<file path="config.mk">
export PLATFORM = asap7
export DESIGN_NAME = bcd_count_arb
export DESIGN_NICKNAME = d
export VERILOG_FILES = /design/src/rtl/bcd_count_arb.sv
export SDC_FILE = /design/constraint.sdc
export NUM_CORES = 1
export LEC_CHECK = 0
export ABC_AREA = 1
export BUFFER_PORTS_ARGS = -buffer_cell BUFx2_ASAP7_75t_R
export CORE_ASPECT_RATIO = 0.7
export CORE_UTILIZATION = 35
export CORNER = TC
export DETAILED_ROUTE_END_ITERATION = 8
export PLACE_DENSITY = 0.6
export SETUP_SLACK_MARGIN = 15.0
export SLEW_MARGIN = 15
export SYNTH_ARGS = -nofsm -noshare
export SYNTH_HDL_FRONTEND = slang
export SYNTH_SLANG_ARGS = --single-unit
</file>
<file path="constraint.sdc">
# times in ps, capacitances in fF
create_clock -name CLK -period 700 [get_ports CLK]
set_clock_uncertainty 20 [all_clocks]
set_input_delay 175 -clock CLK [delete_from_list [all_inputs] [get_ports CLK]]
set_output_delay 175 -clock CLK [all_outputs]
set_load 2 [all_outputs]
</file>
<file path="src/rtl/bcd_count_arb.sv">
// Round-robin arbiter that lends one external BCD counter to two requesters,
// loads a clamped target, waits for the digits to match, and guards with a watchdog.
//
// state | meaning
// IDLE  | no owner, counter held clear, arbitrating
// LOAD  | owner granted, counter held clear for LOAD_CYCLES cycles
// COUNT | counter running, comparing digits, watchdog counting
// DONE  | one-cycle completion pulse to the owner
module bcd_count_arb #(
  parameter int LOAD_CYCLES = 2,
  parameter int TIMEOUT     = 255
) (
  input  logic       CLK,
  input  logic       RST_N,
  input  logic       req_a,
  input  logic       req_b,
  input  logic [6:0] max_a,
  input  logic [6:0] max_b,
  input  logic [3:0] cnt_digit_1,
  input  logic [3:0] cnt_digit_2,
  output logic       cnt_run,
  output logic [6:0] cnt_max,
  output logic       gnt_a,
  output logic       gnt_b,
  output logic       done_a,
  output logic       done_b,
  output logic       err,
  output logic       busy
);

  typedef enum logic [1:0] {IDLE, LOAD, COUNT, DONE} state_t;

  state_t     state;
  logic [3:0] load_tmr;
  logic [7:0] wdog;
  logic [3:0] tens;
  logic [3:0] ones;
  logic       last_b;

  logic       pick_b;
  logic [6:0] sel_max;
  logic [6:0] clamped;
  logic       own_req;
  logic [7:0] wdog_nxt;
  logic       match;
  logic       rel;

  // last_b=1 means B was served last, so A wins a tie
  assign pick_b   = req_b && (!req_a || !last_b);
  assign sel_max  = pick_b ? max_b : max_a;
  assign clamped  = (sel_max > 7'd99) ? 7'd99 : sel_max;
  assign own_req  = gnt_b ? req_b : req_a;
  assign wdog_nxt = wdog + 8'd1;
  assign match    = (cnt_digit_2 == tens) && (cnt_digit_1 == ones);

  always_comb begin
    rel = 1'b0;
    case (state)
      LOAD:    rel = !own_req;
      COUNT:   rel = !own_req || (!match && (wdog_nxt == 8'(TIMEOUT)));
      DONE:    rel = 1'b1;
      default: rel = 1'b0;
    endcase
  end

  always_ff @(posedge CLK) begin
    if (!RST_N) begin
      state    <= IDLE;
      cnt_run  <= 1'b0;
      cnt_max  <= 7'd0;
      gnt_a    <= 1'b0;
      gnt_b    <= 1'b0;
      done_a   <= 1'b0;
      done_b   <= 1'b0;
      err      <= 1'b0;
      busy     <= 1'b0;
      wdog     <= 8'd0;
      load_tmr <= 4'd0;
      tens     <= 4'd0;
      ones     <= 4'd0;
      last_b   <= 1'b1;
    end else begin
      done_a <= 1'b0;
      done_b <= 1'b0;
      err    <= 1'b0;
      if (rel) begin
        state   <= IDLE;
        gnt_a   <= 1'b0;
        gnt_b   <= 1'b0;
        busy    <= 1'b0;
        cnt_run <= 1'b0;
        wdog    <= 8'd0;
        last_b  <= gnt_b;
        err     <= (state == COUNT) && own_req;
      end else begin
        case (state)
          IDLE: begin
            if (req_a || req_b) begin
              state    <= LOAD;
              gnt_a    <= !pick_b;
              gnt_b    <= pick_b;
              busy     <= 1'b1;
              cnt_run  <= 1'b0;
              cnt_max  <= clamped;
              tens     <= 4'(clamped / 7'd10);
              ones     <= 4'(clamped % 7'd10);
              load_tmr <= 4'(LOAD_CYCLES - 1);
            end
          end
          LOAD: begin
            if (load_tmr == 4'd0) begin
              state   <= COUNT;
              cnt_run <= 1'b1;
              wdog    <= 8'd0;
            end else begin
              load_tmr <= load_tmr - 4'd1;
            end
          end
          COUNT: begin
            if (match) begin
              state  <= DONE;
              done_a <= gnt_a;
              done_b <= gnt_b;
            end else begin
              wdog <= wdog_nxt;
            end
          end
          default: state <= IDLE;
        endcase
      end
    end
  end

endmodule

</file>
=== Word level (Yosys, flattened, before mapping) ===
Cells that the tools add are included.
W data, S select, Z words.

* Register bits: 37
* Logic and storage cells: 76
* Output and inout bits: 14

* Equality and inequality tests: 11
* Mux-type cells: 17
* Reductions and logical operators: 25
* Add/subtract/negate cells: 2
* Div/mod/pow operators: 2
* Bitwise gates (word level): 4
* Order comparisons: 1

{| class="wikitable"
|+ Operator list
! kind !! count
|-
| $mux W8 || 2
|-
| $pmux W8 S2 || 1
|-
| $mux W7 || 2
|-
| $reduce_and A3 Y1 || 4
|-
| $ne A2 B2 Y1 const B || 5
|-
| $add A8 B1 Y8 const B || 1
|-
| $eq A4 B4 Y1 || 2
|-
| $eq A8 B8 Y1 const B || 1
|-
| $mux W4 || 2
|-
| $pmux W4 S2 || 1
|-
| $div A7 B4 Y7 const B || 1
|-
| $gt A7 B7 Y1 const B || 1
|-
| $mod A7 B4 Y7 const B || 1
|-
| $mux W2 || 3
|-
| $pmux W2 S3 || 1
|-
| $logic_not A1 Y1 || 5
|-
| $eq A2 B2 Y1 const B || 2
|-
| $logic_and A1 B1 Y1 || 4
|-
| $logic_not A4 Y1 || 1
|-
| $not A1 Y1 || 4
|-
| $reduce_and A2 Y1 || 2
|-
| $reduce_and A4 Y1 || 1
|-
| $reduce_bool A2 Y1 || 2
|-
| $reduce_or A4 Y1 || 1
|-
| other kinds (8) || 12
|}

=== Logic depth before layout (Yosys ltp) ===
Gate-level depths: netlist of the first run.

* Depth in word-level cells: 8
* Mapped depth: 17
* Mapped depth without buffers: 16

=== Worst setup path after synthesis of the first run ===
Ideal clock, no wire load.

* Path kind: input-to-reg
* Start: in req_a
* End: reg ones[1]
* Path slack: 196.3 ps
* Data arrival time: 463.7 ps
* Stages: 16
* Library setup time: 20.0 ps
* Path buffers: 1
* Path through: INVx2 -> OAI21x1 -> BUFx6f -> NAND2x2 -> NAND2x2 -> NAND2x2 -> NOR2x2 -> OAI21x1 -> NAND3x2 -> AOI21x1 -> NAND2x2 -> AOI21x1 -> OAI21x1 -> NAND2x2 -> NOR2x2 -> NOR2x2

* Longest elaborated chain between the ends: 7
* Elaborated cells between the ends (all ways): 14
* Those cells by class: 1 x div; 1 x order compare; 4 x mux; 1 x bitwise; 7 x reduce/logical

{| class="wikitable"
|+ Ends and longest elaborated chain
! item !! RTL line !! RTL
|-
| start, declared || 15 || <nowiki>input logic req_a,</nowiki>
|-
| $logic_not A1 Y1 || 49 || <nowiki>assign pick_b = req_b && (!req_a || !last_b);</nowiki>
|-
| $logic_or A1 B1 Y1 || 49 ||
|-
| $logic_and A1 B1 Y1 || 49 ||
|-
| $mux W7 || 50 || <nowiki>assign sel_max = pick_b ? max_b : max_a;</nowiki>
|-
| $gt A7 B7 Y1 || 51 || <nowiki>assign clamped = (sel_max > 7'd99) ? 7'd99 : sel_max;</nowiki>
|-
| $mux W7 || 51 ||
|-
| $mod A7 B4 Y7 || 106 || <nowiki>ones <= 4'(clamped % 7'd10);</nowiki>
|-
| end signal, assigned || 106 ||
|-
| end, declared || 37 || <nowiki>logic [3:0] ones;</nowiki>
|}

Several ways; a longest one is shown, not always the timed one.
A chain may end at the register's enable or synchronous reset.

=== Worst setup path in the final report of the first run ===
* Start: in req_b
* End: reg ones[1]

* Longest elaborated chain between the ends: 6
* Elaborated cells between the ends (all ways): 12
* Those cells by class: 1 x div; 1 x order compare; 4 x mux; 1 x bitwise; 5 x reduce/logical

{| class="wikitable"
|+ Ends and longest elaborated chain
! item !! RTL line !! RTL
|-
| start, declared || 16 || <nowiki>input logic req_b,</nowiki>
|-
| parallel branches: the longest is 6 deep, another holds $gt A7 B7 Y1 || n/a ||
|}

Parallel ways; which one is timed is not known.

==> metrics.yaml, run 1 <==
hold_viol: 0
port_buffers: 39
tightest_slew_ps: 157.8
synth_common_cells: "INVx1, DFFHQNx1, NAND2x1"
root_buffer: "BUFx4"
totalNegativeSetupSlack_ps: 0
yosysWarnings: 1
n_fill_cell: 546
critPathLaunchType: "input pin"
crit_chain: "BUFx2 -> INVx2 -> AOI21x1 -> NAND2x1 -> NAND2x2 -> NOR2x2 -> AO21x1 -> INVx1 -> OAI21x1 -> AOI21x1 -> NAND2x2 -> AOI21x1 -> OAI21x1 -> NAND2x2 -> NOR2x2 -> NOR2x2"
overflow: 0
clock-sinks: 36
setup_viol: 0
drv_slew: 0
num_rows: 31
path_delay_family: "compound AO/OA/AOI/OAI gates"
synth.most_common_cell: "INVx1"
grt_pass1_vias: 2477
power.density_mw_per_mm2: 5886
drt_first_pass_iters: 3
clk_latency_ps: 56
ir_drop_mv: 1.094
fmax_ghz: 1.836
synth_area_leader_cell: "DFFHQNx1"
grt_pass1_wl_um: 1106
ys_ff_latch: 36
vias: 2508
gr-usage-all-layers_pct: 5.695
synth_nets: 332
chipHeight_um: 10.60
placed_cells: 400
critical_path_required_ps: 724
crit_fanout: 12
ys_types: 32
finalNetCount: 371
syn-instance-count: 306
syn_area_um2: 36.95
critPathSlowestCell: "AOI21x1"
viasPerCell: 6.162
power.total_mw: 0.2450
worst-endpoint-arrival_ps: 569
drtIter0Drc: 62
p_leak_nw: 32.03
cts_resized: 0
io_pins: 40
grt_max_degree: 19
seq_area_frac_synth_pct: 28.41
cpPeakStageDelay_ps: 67
cts.clk_slew.worst_paths_ps: 22
min_period_ps: 544.8
end_kind: "register"
core-area_um2: 102.1
synth_flop_cell: "DFFHQNx1"
drc_errors: 0
area_growth_pct: 12.67
cap_violations: 0
avgSynthCellArea_um2: 0.1207
hold_buffers: 0
htree_levels: 2
finalNonFillerCells: 407
dp_hpwl_um: 534.2
die_area_um2: 151.3
cp_num_buf_inv: 3
cts_made_buffers: 5
cts_tree: "built"
post-cts-setup-buffers: 0
finalCritPeriodShare_pct: 77.83
async_reset_ff_share_pct: 0
drive_above_1_share_pct: 36.52
whs_ps: 34.47
wl_per_cell_um: 1.649
status: "finished clean"
ant_nets: 0
relSlewSlack_pct: 50.69
hold_class: "reg2reg"
synth_area_leaders: "DFFHQNx1, NAND2x1, AOI21x1, NOR2x1, NAND2x2"
rsz0062_at_grt: "false"
start_util_pct: 36.17
place_congestion: 0.5315
clockBufferDepth: 2
routed_wirelength_um: 671
num_antenna_cells: 0
crit_type: "in2reg"
die_w_um: 14.28
synth.top_cell.area_share_pct: 28.41
==> flip-flops by register name, summed over array words and instances (netlist names), 2 cells and up <==
register / count
cnt_max: 7
load_tmr: 4
state: 2
wdog: 8
tens: 4
ones: 3
==> path summary, 6_finish.rpt <==
kind | from | endpoint | slack, ps | cells after the start
setup / recovery | req_b | ones[1] | 155 | 16
hold / removal | busy | busy | 34 | 1
setup reg to reg | last_b | ones[1] | 231 | 15
hold reg to reg | busy | busy | 34 | 1
==> layout make-up <==
type	count	area [um^2]	area share [%]
clock buffer	7	0.7436	1.786
inverter	57	2.624	6.305
multi-input combinational	205	23.02	55.31
sequential	36	10.50	25.22
tap	62	1.808	4.343
timing repair buffer	40	2.931	7.040
==> worst reg2reg max path, delay by kind of cell (launching register included) <==
family,cells,stage delay [ps]
buf+inv,2,27
compound gates,6,184
simple gates,7,165
flops,1,62
==> kinds of logic (layout without fill, tap and decap cells) <==
group           after synthesis  after routing  synth area share, %
flops                        36             36                28.41
simple gates                113            113                32.48
compound gates               82             82                25.49
xor+xnor                     10             10                4.341
buf+inv                      65            104                9.274
==> stage by stage <==
stage / setup WS (ps) / instance area [um^2] / utilization [%]
finish: 155.2 / 41.63 / 40.75
global route: 140.1 / 41.63 / 40.75
CTS: 157.6 / 41.63 / 40.75
detailed placement: 93.88 / 40.88 / 40.02
global placement: 102.0 / 40.88 / 40.02
floorplan: 196.3 / 36.95 / -
==> cells in the final DEF, fill, tap and decap left out, types with 2 or more instances in the layout <==
master    instances
INVx1            49
BUFx2            39
DFFHQNx1         36
NAND2x1          31
NOR2x1           27
AOI21x1          21
OA21x2           20
NAND2x2          15
AO21x1           15
OAI21x1          13
AND2x2            9
XOR2x2            9
INVx2             7
NOR2x2            6
AOI211x1          5
BUFx4             5
NAND3x1           4
OR2x2             4
AND3x1            4
NOR3x1            4
AND4x1            3
OA211x2           3
OR3x1             2
OA22x2            2
OR4x1             2
BUFx4f            2
==> per-layer routing <==
layer | wire length, um | vias to the layer above | global-route usage, %
M6 | 0 | 0 | 0
M4 | 45 | 35 | 2.004
M2 | 302 | 1330 | 13.37
M3 | 293 | 91 | 10.43
M7 | 0 | - | 0
M5 | 30 | 0 | 1.997
M1 | - | 1052 | -
==> where the power goes <==
| part | internal, mW | switching, mW | total [mW] |
|---|---|---|---|
| registers | 0.0787 | 0.00785 | 0.0865 |
| logic | 0.0481 | 0.0719 | 0.120 |
| clock network | 0.0182 | 0.0204 | 0.0385 |
(Power assumes the default switching activity.)
==> inputs of run 2 (changes only) <==
ABC_AREA = 0   (was 1)
PLACE_DENSITY = 0.62   (was 0.6)
clock period = 460 ps   (was 700 ps; I/O delays follow)
==> metrics.yaml, run 2 <==
synth.top_cell.area_share_pct: 26.33  # -2.1 points
rsz0062_at_grt: "false"
ir_drop_mv: 1.828  # +67%
synth_flop_cell: "DFFHQNx1"
largest_register_ff_count: 8  # unchanged
fmax_ghz: 2.618
cpMostUsedCell: "OA211x2"
port_buffers: 39  # unchanged
critical_path_required_ps: 492  # -232 ps
die_area_um2: 161.3  # +6.6%
relSlewSlack_pct: 50.39  # -0.30 points
dp_hpwl_um: 672.5  # +26%
top_register: "wdog"
p_leak_nw: 37.72  # +18%
io_pins: 40  # unchanged
wl_m4_um: 96  # +110%
post-route-cell-area_um2: 44.69  # +7.4%
hold_viol: 0  # unchanged
min-delay-start: "tens[1]"
finalNetCount: 401  # +8.1%
final_common_cell: "BUFx2"
grt_max_degree: 21  # +2
drive_above_1_share_pct: 42.29  # +5.8 points
post-cts-setup-buffers: 0  # unchanged
dp_slack_ps: 18.61  # -75.27 ps
cts_made_buffers: 5  # unchanged
start_util_pct: 36.37  # +0.20 points
placed_area_um2: 43.65  # +6.8%
clockBufferDepth: 2  # unchanged
fin_ws_ps: 77.96  # -77.26 ps
critPathSlowestCell: "DFFHQNx1"
r2r_cells: 8  # -7
ys_ff_latch: 36  # unchanged
worst-endpoint-arrival_ps: 414  # -155 ps
wl_m2_um: 394  # +30%
rrSetupSlack_ps: 78  # -153 ps
grt_pass1_wl_um: 1360  # +23%
routed_wirelength_um: 863  # +29%
ys_types: 39  # +22%
reg.largest.list: "wdog: 8 flops, cnt_max: 7 flops"
synth_nets: 366  # +10%
hold_buffers: 0  # unchanged
power.density_mw_per_mm2: 7975  # +35%
drv_slew: 0  # unchanged
power.total_mw: 0.3564  # +45%
finalCritPeriodShare_pct: 83.05
vias: 3134  # +25%
r2r-end: "ones[2]"
wl_per_cell_um: 1.961  # +19%
totalNegativeSetupSlack_ps: 0  # unchanged
r2r_start: "last_b"
crit_chain: "OAI21x1 -> BUFx6f -> AOI21x1 -> NAND2x1 -> AO221x1 -> AOI22x1 -> OA211x2 -> OA211x2"
viasPerCell: 7.123  # +16%
clk_latency_ps: 56  # about the same
htree_levels: 2  # unchanged
hold_end: "tens[1]"
drt_first_pass_iters: 4  # +1
ant_nets: 0  # unchanged
syn-instance-count: 340  # +11%
layout_common_cells: "BUFx2, DFFHQNx1, INVx1"
tightest_slew_ps: 158.8  # +0.9703 ps
syn_area_um2: 39.88  # +7.9%
cts_resized: 0  # unchanged
cpPeakStageDelay_ps: 88  # +21 ps
avgSynthCellArea_um2: 0.1173  # -2.9%
core-area_um2: 109.6  # +7.3%
grt_pass1_vias: 2857  # +15%
die_w_um: 14.76  # +3.3%
yosysWarnings: 1  # unchanged
place_congestion: 0.5581  # +5.0%
drtIter0Drc: 122  # +97%
path_delay_family: "compound AO/OA/AOI/OAI gates"
seq_area_frac_synth_pct: 26.33  # -2.1 points
cap_violations: 0  # unchanged
crit_type: "reg2reg"
crit_fanout: 13  # +1
num_antenna_cells: 0  # unchanged
cp_num_buf_inv: 1  # -2
overflow: 0  # unchanged
chipHeight_um: 10.93  # +3.2%
synth_area_leader_cell: "DFFHQNx1"
num_rows: 32  # +3.2%
drc_errors: 0  # unchanged
hold_class: "reg2reg"
status: "finished clean"
critPathLaunchType: "register"
clock-sinks: 36  # unchanged
min_period_ps: 382.0
root_buffer: "BUFx4"
hold_depth: 1  # unchanged
n_fill_cell: 551  # +0.92%
area_growth_pct: 12.07
whs_ps: 41.38  # +6.910 ps
cts_tree: "built"
wl_m3_um: 350  # +19%
synth.most_common_cell: "DFFHQNx1"
cts.clk_slew.worst_paths_ps: 22  # about the same
gr-usage-all-layers_pct: 6.549  # +0.85 points
synth_common_cells: "DFFHQNx1, INVx1, AND3x1"
end_kind: "register"
setup_viol: 0  # unchanged
synth_area_leaders: "DFFHQNx1, OA211x2, AND3x1, OA21x2, AO21x1"
async_reset_ff_share_pct: 0  # unchanged
[run 2: cell count changes in the layout (fill, tap and decap cells not counted), moves of 13 or more]
cell	delta
OA211x2	+21
NAND2x1	-15
AND3x1	+27
INVx1	-14
AOI21x1	-15
NAND2x2	-15
OR3x1	+13
[run 2: per-stage QoR]
step / cells / utilization (%)
floorplan: 340 / -
global placement: 432 / 39.81
detailed placement: 432 / 39.81
CTS: 440 / 40.76
global route: 440 / 40.76
finish: 440 / 40.76
[run 2: layer usage]
metal | vias up | global-route usage (%) | share of wire, %
M7 | - | 0 | 0
M6 | 0 | 0 | 0
M5 | 0 | 1.463 | 2.4
M4 | 29 | 2.419 | 11
M3 | 200 | 10.93 | 41
M2 | 1643 | 17.41 | 46
M1 | 1262 | - | -
[run 2: worst max-delay path by stage]
stage / start / to / slack [ps] / depth (start not counted)
floorplan: max_b[3] / ones[2] / 57 / 9
global placement: req_a / ones[2] / 24 / 10
detailed placement: req_b / ones[2] / 19 / 9
CTS: last_b / ones[2] / 82 / 8
global route: last_b / ones[2] / 66 / 8
finish: last_b / ones[2] / 78 / 8
[run 2: cells by family (layout without fill, tap and decap cells)]
kind of cell / Yosys count / count (layout) / share of synthesized area [%]
xor gates and xnor gates: 15 / 15 / 6.033
and+or+nand+nor: 129 / 129 / 30.31
adders and majority gates: 1 / 1 / 0.3291
AOI/OAI and AO/OA: 100 / 100 / 27.82
DFF: 36 / 36 / 26.33
buffers and inverters: 59 / 95 / 9.177
[run 2: cell type report]
class                   count  area [um^2]  share of cell area (%)
inverters                  36        1.618                   3.622
repair buffers             51        3.951                   8.842
clock buffers               8        1.035                   2.316
well taps                  64        1.866                   4.176
flip-flops and latches     36        10.50                   23.49
multi-input cells         245        25.72                   57.55
[run 2: power breakdown]
group          total (mW)  internal [mW]  switching (mW)  leakage [nW]
combinational       0.158         0.0787          0.0794          28.4
clock              0.0732         0.0417          0.0315          1.35
sequential          0.125          0.114          0.0114          8.02
==> inputs of run 3 (changes only) <==
clock period = 340 ps   (was 460 ps; I/O delays follow)
==> metrics.yaml, run 3 (synthesis results as in run 2) <==
status: "finished with violations"
violations: "setup timing"
num_antenna_cells: 0  # unchanged
area_growth_pct: 30.46
p_leak_nw: 48.56  # +29%
cts.clk_slew.worst_paths_ps: 21  # about the same
use_m2_pct: 18.18  # +0.77 points
grt_util_m4_pct: 2.718  # +0.30 points
hold_depth: 1  # unchanged
hold_viol: 0  # unchanged
rsz0062_at_grt: "true"
hold_end: "tens[2]"
htree_levels: 2  # unchanged
hold_class: "reg2reg"
place_congestion: 0.5393  # -3.4%
relSlewSlack_pct: 69.41  # +19 points
largest_register_ff_count: 8  # unchanged
num_rows: 32  # unchanged
start_util_pct: 36.37  # unchanged
vias: 3441  # +9.8%
reg.largest.list: "wdog: 8 flops, cnt_max: 7 flops"
fmax_ghz: 2.898  # +11%
ir_drop_mv: 3.031  # +66%
cap_violations: 0  # unchanged
port_buffers: 39  # unchanged
finalNetCount: 470  # +17%
drtIter0Drc: 67  # -45%
power.density_mw_per_mm2: 9940  # +25%
totalNegativeSetupSlack_ps: -16.98  # -16.98 ps
drc_errors: 0  # unchanged
die_w_um: 14.76  # unchanged
dp_hpwl_um: 724.6  # +7.7%
gr-usage-all-layers_pct: 7.178  # +0.63 points
final_common_cell: "BUFx3"
drv_slew: 0  # unchanged
crit_fanout: 5  # -8
end_kind: "register"
viasPerCell: 6.760  # -5.1%
grtUsagem3_pct: 12.71  # +1.8 points
crit_type: "reg2reg"
drive_above_1_share_pct: 52.36  # +10 points
layout_common_cells: "BUFx3, BUFx2, DFFHQNx1"
overflow: 0  # unchanged
grt.busiest_layer: "M2"
tightest_slew_ps: 97.90  # -60.86 ps
io_pins: 40  # unchanged
top_register: "wdog"
cts_made_buffers: 5  # unchanged
min-delay-start: "tens[2]"
clockBufferDepth: 2  # unchanged
rrSetupSlack_ps: -5  # -83 ps
chipHeight_um: 10.93  # unchanged
die_area_um2: 161.3  # unchanged
r2r_start: "last_b"
cts_tree: "built"
critical_path_required_ps: 371  # -120 ps
crit_start: "last_b"
whs_ps: 42.49  # +1.116 ps
drt_first_pass_iters: 4  # unchanged
finalCritPeriodShare_pct: 101.5  # +18 points
min_period_ps: 345.0  # -37.01 ps
clock-sinks: 36  # unchanged
worst-endpoint-arrival_ps: 376  # -37 ps
grt_pass1_wl_um: 1485  # +9.2%
grt_max_degree: 20  # -4.8%
power.total_mw: 0.5171  # +45%
r2r_cells: 10  # +2
wl_per_cell_um: 1.825  # -6.9%
root_buffer: "BUFx4"
grt_pass1_vias: 3206  # +12%
fin_ws_ps: -5.032  # -82.99 ps
setup_viol: 5  # +5
core-area_um2: 109.6  # unchanged
routed_wirelength_um: 929  # +7.6%
clk_latency_ps: 55  # about the same
ant_nets: 0  # unchanged
critPathLaunchType: "register"
r2r-end: "ones[2]"
## run 3: changes by cell type in the layout (fill, tap and decap cells not counted), sizes merged
cell,delta
BUF,+67
OAI21,+1
AND2,+1
## run 3: worst max-delay path: stages (launching register included)
cell      delay (ps)
DFFHQNx1          69
BUFx6f            29
BUFx4f            18
OA211x2           31
AO21x1            26
BUFx3             19
AO21x1            21
AO21x1            20
OA21x2            24
OA211x2           30
OA211x2           31
## run 3: area by class of cell
cell class              count  area, um^2
clock buffers               8      0.7727
fillers                   563       57.62
well taps                  64       1.866
inverters                  36       1.720
repair buffers            118       10.75
flip-flops and latches     36       10.50
multi-input cells         247       26.42
## run 3: what timing repair did
action                                 CTS  global route
endpoints found under the hold margin    0             0
setup buffers                            9             2
setup endpoints to repair               23            29
gates resized for setup                  9             8
cloned                                   3             0
pin swaps                               21            12
hold buffers                             0             0
## run 3: worst max-delay path by stage
stage,cells after the start,end
4_1_cts,9,cnt_max[0]
6_report,10,ones[2]
3_3_place_gp,10,ones[2]
5_1_grt,9,ones[3]
2_1_floorplan,9,ones[2]
3_5_place_dp,10,ones[2]
## run 3: power by group
part | switching [mW] | internal, mW | leakage (nW) | total [mW]
logic | 0.123 | 0.148 | 39.7 | 0.270
registers | 0.0134 | 0.154 | 8.02 | 0.167
clock network | 0.0418 | 0.0377 | 0.870 | 0.0795
## run 3: metrics by stage
stage | utilization, % | cell area [um^2] | cells | worst slack, ps
finish | 47.45 | 52.02 | 509 | -5.032
global route | 47.45 | 52.02 | 509 | -11.35
CTS | 46.97 | 51.50 | 507 | -1.268
detailed placement | 44.85 | 49.18 | 487 | -66.40
global placement | 44.85 | 49.18 | 487 | -63.47
floorplan | - | 40.68 | 340 | -25.86
## run 3: routing by layer
metal	part of all wire, %	wire [um]	vias to the layer above
M2	44	413	1823
M4	9.6	89	29
M7	0	0	-
M1	-	-	1403
M3	44	405	186
M5	2.3	21	0
M6	0	0	0
